File: config.mk
export PLATFORM = ihp-sg13g2
export DESIGN_NAME = pipe_seq_ctrl
export DESIGN_NICKNAME = d
export VERILOG_FILES = /design/src/rtl/pipe_seq_ctrl_pkg.sv /design/src/rtl/pipe_skid_buf.sv /design/src/rtl/pipe_seq_ctrl.sv
export SDC_FILE = /design/constraint.sdc
export NUM_CORES = 1
export LEC_CHECK = 0
export ABC_AREA = 1
export BUFFER_PORTS_ARGS = -buffer_cell sg13g2_buf_2
export CAP_MARGIN = 25
export CORE_ASPECT_RATIO = 1.25
export CORE_MARGIN = 20
export CORE_UTILIZATION = 35
export CTS_BUF_LIST = sg13g2_buf_2
export DETAILED_ROUTE_END_ITERATION = 10
export GPL_TIMING_DRIVEN = 0
export HOLD_SLACK_MARGIN = 0.1
export PLACE_DENSITY_LB_ADDON = 0.3
export SETUP_SLACK_MARGIN = 0.02
export SYNTH_ARGS = -nofsm -noshare
export SYNTH_HDL_FRONTEND = slang
export SYNTH_SLANG_ARGS = --single-unit
export TNS_END_PERCENT = 100
File: constraint.sdc
create_clock -name CLK -period 2.5 [get_ports CLK]
set_input_delay 0 -clock CLK [delete_from_list [all_inputs] [get_ports CLK]]
set_output_delay 0 -clock CLK [all_outputs]
set_load 0.02 [all_outputs]
File: src/rtl/pipe_seq_ctrl_pkg.sv
// Shared constants for the pipeline sequencer: legal stage-count range and a range helper.
package pipe_seq_ctrl_pkg;

    localparam int PIPE_STAGES_MIN = 1;
    localparam int PIPE_STAGES_MAX = 8;

    function automatic bit stages_legal(input int n);
        return (n >= PIPE_STAGES_MIN) && (n <= PIPE_STAGES_MAX);
    endfunction

endpackage

File: src/rtl/pipe_skid_buf.sv
// One-entry valid/ready skid: passes through when empty, parks a stalled entry and drains it first.
module pipe_skid_buf
    import pipe_seq_ctrl_pkg::*;
#(
    parameter int DW = 32
) (
    input  logic          CLK,
    input  logic          RST,
    input  logic          i_flush,
    input  logic          i_valid,
    output logic          o_ready,
    input  logic [DW-1:0] i_data,
    output logic          o_valid,
    input  logic          i_ready,
    output logic [DW-1:0] o_data,
    output logic          o_full
);

    logic          skid_v_reg;
    logic          skid_v_next;
    logic [DW-1:0] skid_d_reg;

    // Upstream only sees the registered occupancy, so i_ready never reaches o_ready.
    assign o_ready = ~skid_v_reg;
    assign o_valid = skid_v_reg | i_valid;
    assign o_data  = skid_v_reg ? skid_d_reg : i_data;
    assign o_full  = skid_v_reg;

    always_comb begin
        skid_v_next = skid_v_reg;
        if (i_flush) begin
            skid_v_next = 1'b0;
        end else if (skid_v_reg) begin
            skid_v_next = ~i_ready;
        end else begin
            skid_v_next = i_valid & ~i_ready;
        end
    end

    always_ff @(posedge CLK or posedge RST) begin
        if (RST) begin
            skid_v_reg <= 1'b0;
        end else begin
            skid_v_reg <= skid_v_next;
        end
    end

    always_ff @(posedge CLK) begin
        if (~skid_v_reg & i_valid & ~i_ready) begin
            skid_d_reg <= i_data;
        end
    end

endmodule

File: src/rtl/pipe_seq_ctrl.sv
// Valid/ready sequencer for an N-stage register pipeline with bubble collapse and synchronous flush.
// Define NCPU_PIPE_SKID_EN to add a one-entry skid after the last stage (breaks the i_ready->o_ready path).
module pipe_seq_ctrl
    import pipe_seq_ctrl_pkg::*;
#(
    parameter int DW     = 32,
    parameter int STAGES = 2
) (
    input  logic                             CLK,
    input  logic                             RST,
    input  logic                             i_flush,
    input  logic                             i_valid,
    output logic                             o_ready,
    input  logic [DW-1:0]                    i_data,
    output logic                             o_valid,
    input  logic                             i_ready,
    output logic [DW-1:0]                    o_data,
    output logic                             o_busy,
    output logic [$clog2(STAGES+2)-1:0]      o_occupancy
);

    localparam int OCW  = $clog2(STAGES + 2);
    localparam int LAST = STAGES - 1;

    generate
        if (!stages_legal(STAGES)) begin : g_bad_stages
            $fatal(1, "pipe_seq_ctrl: STAGES out of legal range");
        end
    endgenerate

    logic [STAGES-1:0] valid_reg;
    logic [STAGES-1:0] valid_next;
    logic [STAGES-1:0] adv;
    logic [STAGES-1:0] load;
    logic [DW-1:0]     data_reg [STAGES];
    logic              last_ready;
    logic              skid_v;
    logic              in_fire;

    // A stage advances when it is valid and the slot ahead is empty or itself advancing.
    always_comb begin
        adv       = '0;
        adv[LAST] = valid_reg[LAST] & last_ready;
        for (int k = STAGES - 2; k >= 0; k--) begin
            adv[k] = valid_reg[k] & (~valid_reg[k+1] | adv[k+1]);
        end
    end

    assign o_ready = ~i_flush & (~valid_reg[0] | adv[0]);
    assign in_fire = i_valid & o_ready;

    genvar gi;
    generate
        for (gi = 0; gi < STAGES; gi++) begin : g_stage
            if (gi == 0) begin : g_head
                assign load[gi] = in_fire;
                always_ff @(posedge CLK) begin
                    if (load[gi]) begin
                        data_reg[gi] <= i_data;
                    end
                end
            end else begin : g_body
                assign load[gi] = adv[gi-1];
                always_ff @(posedge CLK) begin
                    if (load[gi]) begin
                        data_reg[gi] <= data_reg[gi-1];
                    end
                end
            end
            assign valid_next[gi] = ~i_flush & (load[gi] | (valid_reg[gi] & ~adv[gi]));
        end
    endgenerate

    always_ff @(posedge CLK or posedge RST) begin
        if (RST) begin
            valid_reg <= '0;
        end else begin
            valid_reg <= valid_next;
        end
    end

`ifdef NCPU_PIPE_SKID_EN
    pipe_skid_buf #(
        .DW (DW)
    ) u_skid (
        .CLK     (CLK),
        .RST     (RST),
        .i_flush (i_flush),
        .i_valid (valid_reg[LAST]),
        .o_ready (last_ready),
        .i_data  (data_reg[LAST]),
        .o_valid (o_valid),
        .i_ready (i_ready),
        .o_data  (o_data),
        .o_full  (skid_v)
    );
`else
    assign last_ready = i_ready;
    assign o_valid    = valid_reg[LAST];
    assign o_data     = data_reg[LAST];
    assign skid_v     = 1'b0;
`endif

    always_comb begin
        o_occupancy = OCW'(skid_v);
        for (int k = 0; k < STAGES; k++) begin
            o_occupancy = o_occupancy + OCW'(valid_reg[k]);
        end
    end

    assign o_busy = (|valid_reg) | skid_v;

endmodule

==> results of run 1 <==
[per-stage QoR]
step | instances | hold WS (ns) | utilization [%] | setup slack [ns] | power [uW]
after floorplan | 392 | 0.0527 | - | 1.63 | 1900
after global placement | 464 | 0.149 | 44.4 | 1.60 | 2040
after global routing | 558 | 0.103 | 51.8 | 1.14 | 2580
final | 558 | 0.128 | 51.8 | 1.22 | 2460
after CTS | 558 | 0.113 | 51.8 | 1.24 | 2490
after detailed placement | 483 | 0.151 | 45.3 | 1.27 | 2050
[power breakdown]
group / total, uW / switching (uW) / internal [uW]
Combinational: 395 / 205 / 190
Sequential: 1670 / 49.5 / 1620
Clock: 400 / 251 / 149
[metal layers]
| layer | vias up | track usage (%) | share of wire [%] |
|---|---|---|---|
| Metal3 | 25 | 8.38 | 38 |
| Metal4 | 0 | 0.120 | 1.2 |
| Metal5 | - | 0 | 0 |
| Metal2 | 1085 | 16.8 | 61 |
| Metal1 | 1447 | - | - |
[path summary, 6_finish.rpt]
check                                      from              end  slack [ns]  cells after the start
worst max register to register     valid_reg[1]  data_reg[0][33]        1.31                      7
worst max-delay path                    i_flush   data_reg[0][1]        1.22                      8
min in group asynchronous                   RST     valid_reg[0]        0.28                      3
worst min-delay path                    i_valid  data_reg[0][31]        0.13                      5
worst min register to register  data_reg[0][11]  data_reg[0][11]        0.29                      2
max in group asynchronous                   RST     valid_reg[1]        2.20                      3
[worst reg2reg max path: cells and delay by family, from the launching register on]
family                 cells  stage delay (ns)
AO/OA/AOI/OAI              1             0.09
buffers and inverters      4             0.62
AND/OR/NAND/NOR            2             0.13
flip-flops                 1             0.23
[area by class of cell]
cell class              instances  area [um2]  area share (%)
plain buffers                  54         463            6.11
clock buffers                  17         154            2.04
clock inverters                14        76.2            1.01
inverters                      38         212            2.80
multi-input cells             170        1460            19.2
flip-flops and latches         66        3230            42.7
tie cells                      64         464            6.14
repair buffers                135        1510            19.9
[logic make-up after synthesis]
kind of cell / Yosys count / share of synthesized area (%)
flip-flops: 66 / 60.2
AO/OA/AOI/OAI: 35 / 5.91
AND/OR/NAND/NOR: 135 / 21.2
other: 1 / 0.135
buffers and inverters: 92 / 12.6
[repair_timing]
action                    CTS  global route
hold endpoints to repair   36             0
resized for setup           0             0
setup buffers               0             0
hold buffers               44             0
[cell usage after synthesis]
cell       n  area (um2)
dfrbpq_1  66        3230
and2_1     1        9.07
buf_4      1        14.5
tiehi      1        7.26
nand2b_1   1        9.07
inv_4      1        10.9
inv_1     37         201
buf_8      3        70.8
buf_1     42         305
a21oi_1    3        27.2
o21ai_1   32         290
nand4_1   32         348
buf_2      8        72.6
nand2_2   10         109
nand2_1   89         646
nand3_1    2        18.1
==> reports/metrics.yaml, run 1 <==
critPathBufInv: 6
power_density_nw_per_um2: 326
largest_reg_flops: 64
h-tree-depth: 4
fin_area_um2: 7570
clk_latency_ns: 0.32
most-common-layout-cells: "buf_2 (97), nand2_1 (89), dfrbpq_1 (66)"
taps: 0
netlist_instances: 329
rows: 35
grt_pass1_wl_mm: 17.6
drive_gt1_share_pct: 20.1
die_area_um2: 26900
drt-initial-drc-count: 103
place_area_um2: 6620
worstPathCellList: "dlygate4sd3_1 > buf_2 > inv_1 > buf_1 > buf_1 > nand4_1 > dlygate4sd3_1 > nand2_1"
ant_nets: 0
critPathMaxStageDelay_ns: 0.41
critPathMaxFanout: 8
path_clk_slew_ns: 0.07
drv_fanout: 1
die_w_um: 151
setup_viol: 0
wl_metal4_um: 134
cts-buffers-inserted: 17
finalHoldViolations: 0
clk_path_buf_depth: 2
num-fill-cells: 861
gp_congestion: 0.492
maxCapViolCount: 0
worst_slew_pin_slew_ns: 0.276
start_util_pct: 36.8
cts_tree: "done"
timing.slew.headroom_pct: 89.0
tns_ns: 0
leakage_uw: 0.481
netlist_area_um2: 5370
layout_commonest_cell: "buf_2"
grt_max_degree: 17
endpoint_kind: "flop"
min_period_ns: 1.28
antenna_found_initial: 0
dr.pass1.iters: 4
metal2_length_mm: 6.85
root_buffer: "buf_2"
period_share_pct: 51.2
rsz0062_at_grt: "no"
post-dp-hpwl_mm: 8.60
outcome: "finished, violations left"
nNetsFinal: 583
yosysWarnings: 1
start_kind: "input port"
wl_per_cell_um: 20.1
syn_avg_cell_area_um2: 16.3
crit_path_top_delay_cell: "dlygate4sd3_1"
overflow: 0
ys_seq_area_share_pct: 60.2
track_usage_pct: 6.10
ys_ff_latch: 66
ir_drop_mv: 5.71
core_um2: 14600
ios: 74
synth_cell_types: 16
die_h_um: 179
critPathKind: "input port to flop"
drc: 0
areaGrowthSynthToFinish_pct: 40.9
finClkSkew_ns: 0.00843
slew_viol_final: 0
wl_metal3_mm: 4.24
vias_per_cell: 4.58
crit_arrival_ns: 1.50
routed_wl_mm: 11.2
cp_top_family: "buffers and inverters"
worstHoldPathType: "input port to flop"
vias: 2557
cts.sinks: 66
violations: "max-fanout violations"
required_ns: 2.72
antenna_cells: 0
numPortBuffers: 72
fmax_mhz: 781
grt_pass1_vias: 2691
No activity file was read; power rests on OpenSTA's default activity.
==> inputs of run 2 (changes only) <==
==> constraint.sdc (replaced) <==
create_clock -name CLK -period 1 [get_ports CLK]
set_input_delay 0 -clock CLK [delete_from_list [all_inputs] [get_ports CLK]]
set_output_delay 0 -clock CLK [all_outputs]
set_load 0.02 [all_outputs]
==> run 2 against run 1 <==
Net effect:
- the run still ends with max-fanout violations unresolved
- total power grew to 2.5 times the previous value
- critical endpoint is now data_reg[0][20]
- critical path depth down 1
- register-to-register slack worse by 1.2 ns
- global-route usage down 0.087 points
- sequential power rose to 2.5 times the previous value
- design area grew 4.7%
- die area did not move
- largest power group unchanged
- wire length increased by 1.8%
- non-clock buffer count rose by 3
- via count increased by 0.43%
==> reports/metrics.yaml, run 2 (same netlist as run 1, synthesis figures left out) <==
setup_viol: 0  # unchanged
slew_viol_final: 0  # unchanged
nNetsFinal: 586  # +0.51%
cts-buffers-inserted: 17  # unchanged
ir_drop_mv: 15.8  # +180%
fmax_mhz: 1060
critPathBufInv: 5  # -1
r2r-end: "data_reg[0][48]"
worst_slew_pin_slew_ns: 0.197  # -0.0783 ns
place_area_um2: 6620  # unchanged
clk_latency_ns: 0.32  # about the same
root_buffer: "buf_2"
seq_power_share_pct: 66.9  # -0.8 points
largest_reg_flops: 64  # unchanged
numPortBuffers: 72  # unchanged
cts.sinks: 66  # unchanged
p_int_uw: 4960  # +150%
utilization_pct: 54.3  # +2.4 points
crit_arrival_ns: 1.14  # -0.36 ns
taps: 0  # unchanged
drt-initial-drc-count: 100  # -2.9%
overflow: 0  # unchanged
period_share_pct: 94.4
h-tree-depth: 4  # unchanged
maxCapViolCount: 0  # unchanged
post-dp-hpwl_mm: 8.60  # unchanged
worstHoldPathType: "input port to flop"
crit_path_top_delay_cell: "dlygate4sd3_1"
path_clk_slew_ns: 0.06  # about the same
track_usage_pct: 6.01  # -0.087 points
die_area_um2: 26900  # unchanged
power_density_nw_per_um2: 789  # +140%
worstPathCellList: "dlygate4sd3_1 > buf_2 > inv_1 > buf_1 > buf_1 > nand4_1 > nand2_2"
cts_tree: "done"
pwr-share-clk_pct: 16.0  # -0.2 points
layout_commonest_cell: "buf_2"
start_kind: "input port"
die_h_um: 179  # unchanged
design_power_total_uw: 6260  # +150%
hold-worst-slack_ns: 0.195  # +0.0673 ns
outcome: "finished, violations left"
wl_per_cell_um: 20.4  # +1.3%
die_w_um: 151  # unchanged
leakage_uw: 0.470  # -2.2%
gp_congestion: 0.492  # unchanged
most-common-layout-cells: "buf_2 (98), nand2_1 (65), dfrbpq_1 (64), tiehi (64), buf_1 (55)"
min_path_cells: 3  # -2
start_util_pct: 36.8  # unchanged
hold_start: "i_flush"
timing.slew.headroom_pct: 92.1  # +3.1 points
netSwitchingPower_uw: 1290  # +160%
finalHoldViolations: 0  # unchanged
grt_max_degree: 17  # unchanged
crit_start: "i_flush"
r2r_slack_ns: 0.07  # -1.24 ns
violations: "max-fanout violations"
rr_worst_depth: 7  # unchanged
p_sw_share_pct: 20.6  # +0.14 points
core_um2: 14600  # unchanged
antenna_found_initial: 0  # unchanged
crit-reg2reg-launch: "valid_reg[0]"
p_comb_share_pct: 17.2  # +1.2 points
grt_pass1_vias: 2663  # -1.0%
required_ns: 1.20  # -1.52 ns
ios: 74  # unchanged
critPathMaxStageDelay_ns: 0.36  # -0.05 ns
drive_gt1_share_pct: 27.6  # +7.6 points
rsz0062_at_grt: "yes"
vias_per_cell: 4.58  # -0.11%
routed_wl_mm: 11.4  # +1.8%
critPathMaxFanout: 8  # unchanged
ant_nets: 0  # unchanged
antenna_cells: 0  # unchanged
finClkSkew_ns: 0.0100  # +0.00161 ns
min_period_ns: 0.944
fin_area_um2: 7930  # +4.7%
drc: 0  # unchanged
endpoint_kind: "flop"
clk_path_buf_depth: 2  # unchanged
critPathKind: "input port to flop"
min_to: "valid_reg[0]"
rows: 35  # unchanged
vias: 2568  # +0.43%
areaGrowthSynthToFinish_pct: 47.6
drv_fanout: 1  # unchanged
cp_common_cell: "buf_1"
grt_pass1_wl_mm: 17.4  # -1.3%
dr.pass1.iters: 4  # unchanged
cp_top_family: "buffers and inverters"
[run 2: through the flow]
stage | worst slack [ns] | instances | setup TNS (ns)
after CTS | 0.0258 | 552 | 0
after detailed placement | -0.232 | 483 | -6.96
after floorplan | 0.133 | 392 | 0
final | 0.0557 | 561 | 0
after global placement | 0.101 | 464 | 0
after global routing | -0.00237 | 561 | -0.00237
[run 2: worst max-delay path by stage]
stage / end / slack [ns] / cells past startpoint
global route: o_occupancy[0] / -0.002 / 5
floorplan: data_reg[0][10] / 0.13 / 7
finish: data_reg[0][20] / 0.06 / 7
detailed placement: data_reg[0][34] / -0.23 / 7
global placement: data_reg[0][59] / 0.10 / 6
CTS: data_reg[0][20] / 0.03 / 6
[run 2: layout make-up]
type | instances | area (um2)
fill | 829 | 6680
clock buffer | 17 | 154
tie | 64 | 464
inverter | 38 | 214
clock inverter | 14 | 76.2
buffer | 53 | 486
timing repair buffer | 139 | 1750
sequential | 66 | 3240
multi-input combinational | 170 | 1540
[run 2: timing repair]
item / in CTS / in global routing
endpoints found under the setup margin: 50 / 51
setup buffers: 1 / 10
pin swaps: 0 / 3
endpoints found under the hold margin: 36 / 0
hold buffers: 37 / 0
gates resized for setup: 21 / 45
[run 2: worst min-delay path: cells and delay by family]
kind            cells  cell delay (ns)
buf+inv             2             0.44
compound gates      1             0.05
[run 2: metal layers]
| metal | global-route usage [%] | wire [um] | up-vias |
|---|---|---|---|
| Metal5 | 0 | 0 | - |
| Metal4 | 0 | 190 | 0 |
| Metal3 | 8.34 | 4260 | 36 |
| Metal2 | 16.6 | 6980 | 1079 |
| Metal1 | - | - | 1453 |
[run 2: power groups by stage]
| stage | clock (uW) | sequential [uW] | combinational [uW] |
|---|---|---|---|
| after floorplan | 0 | 4200 | 561 |
| after global placement | 0 | 4220 | 868 |
| after detailed placement | 0 | 4230 | 902 |
| after CTS | 1040 | 4170 | 1010 |
| after global routing | 1150 | 4200 | 1190 |
| final | 1000 | 4180 | 1070 |
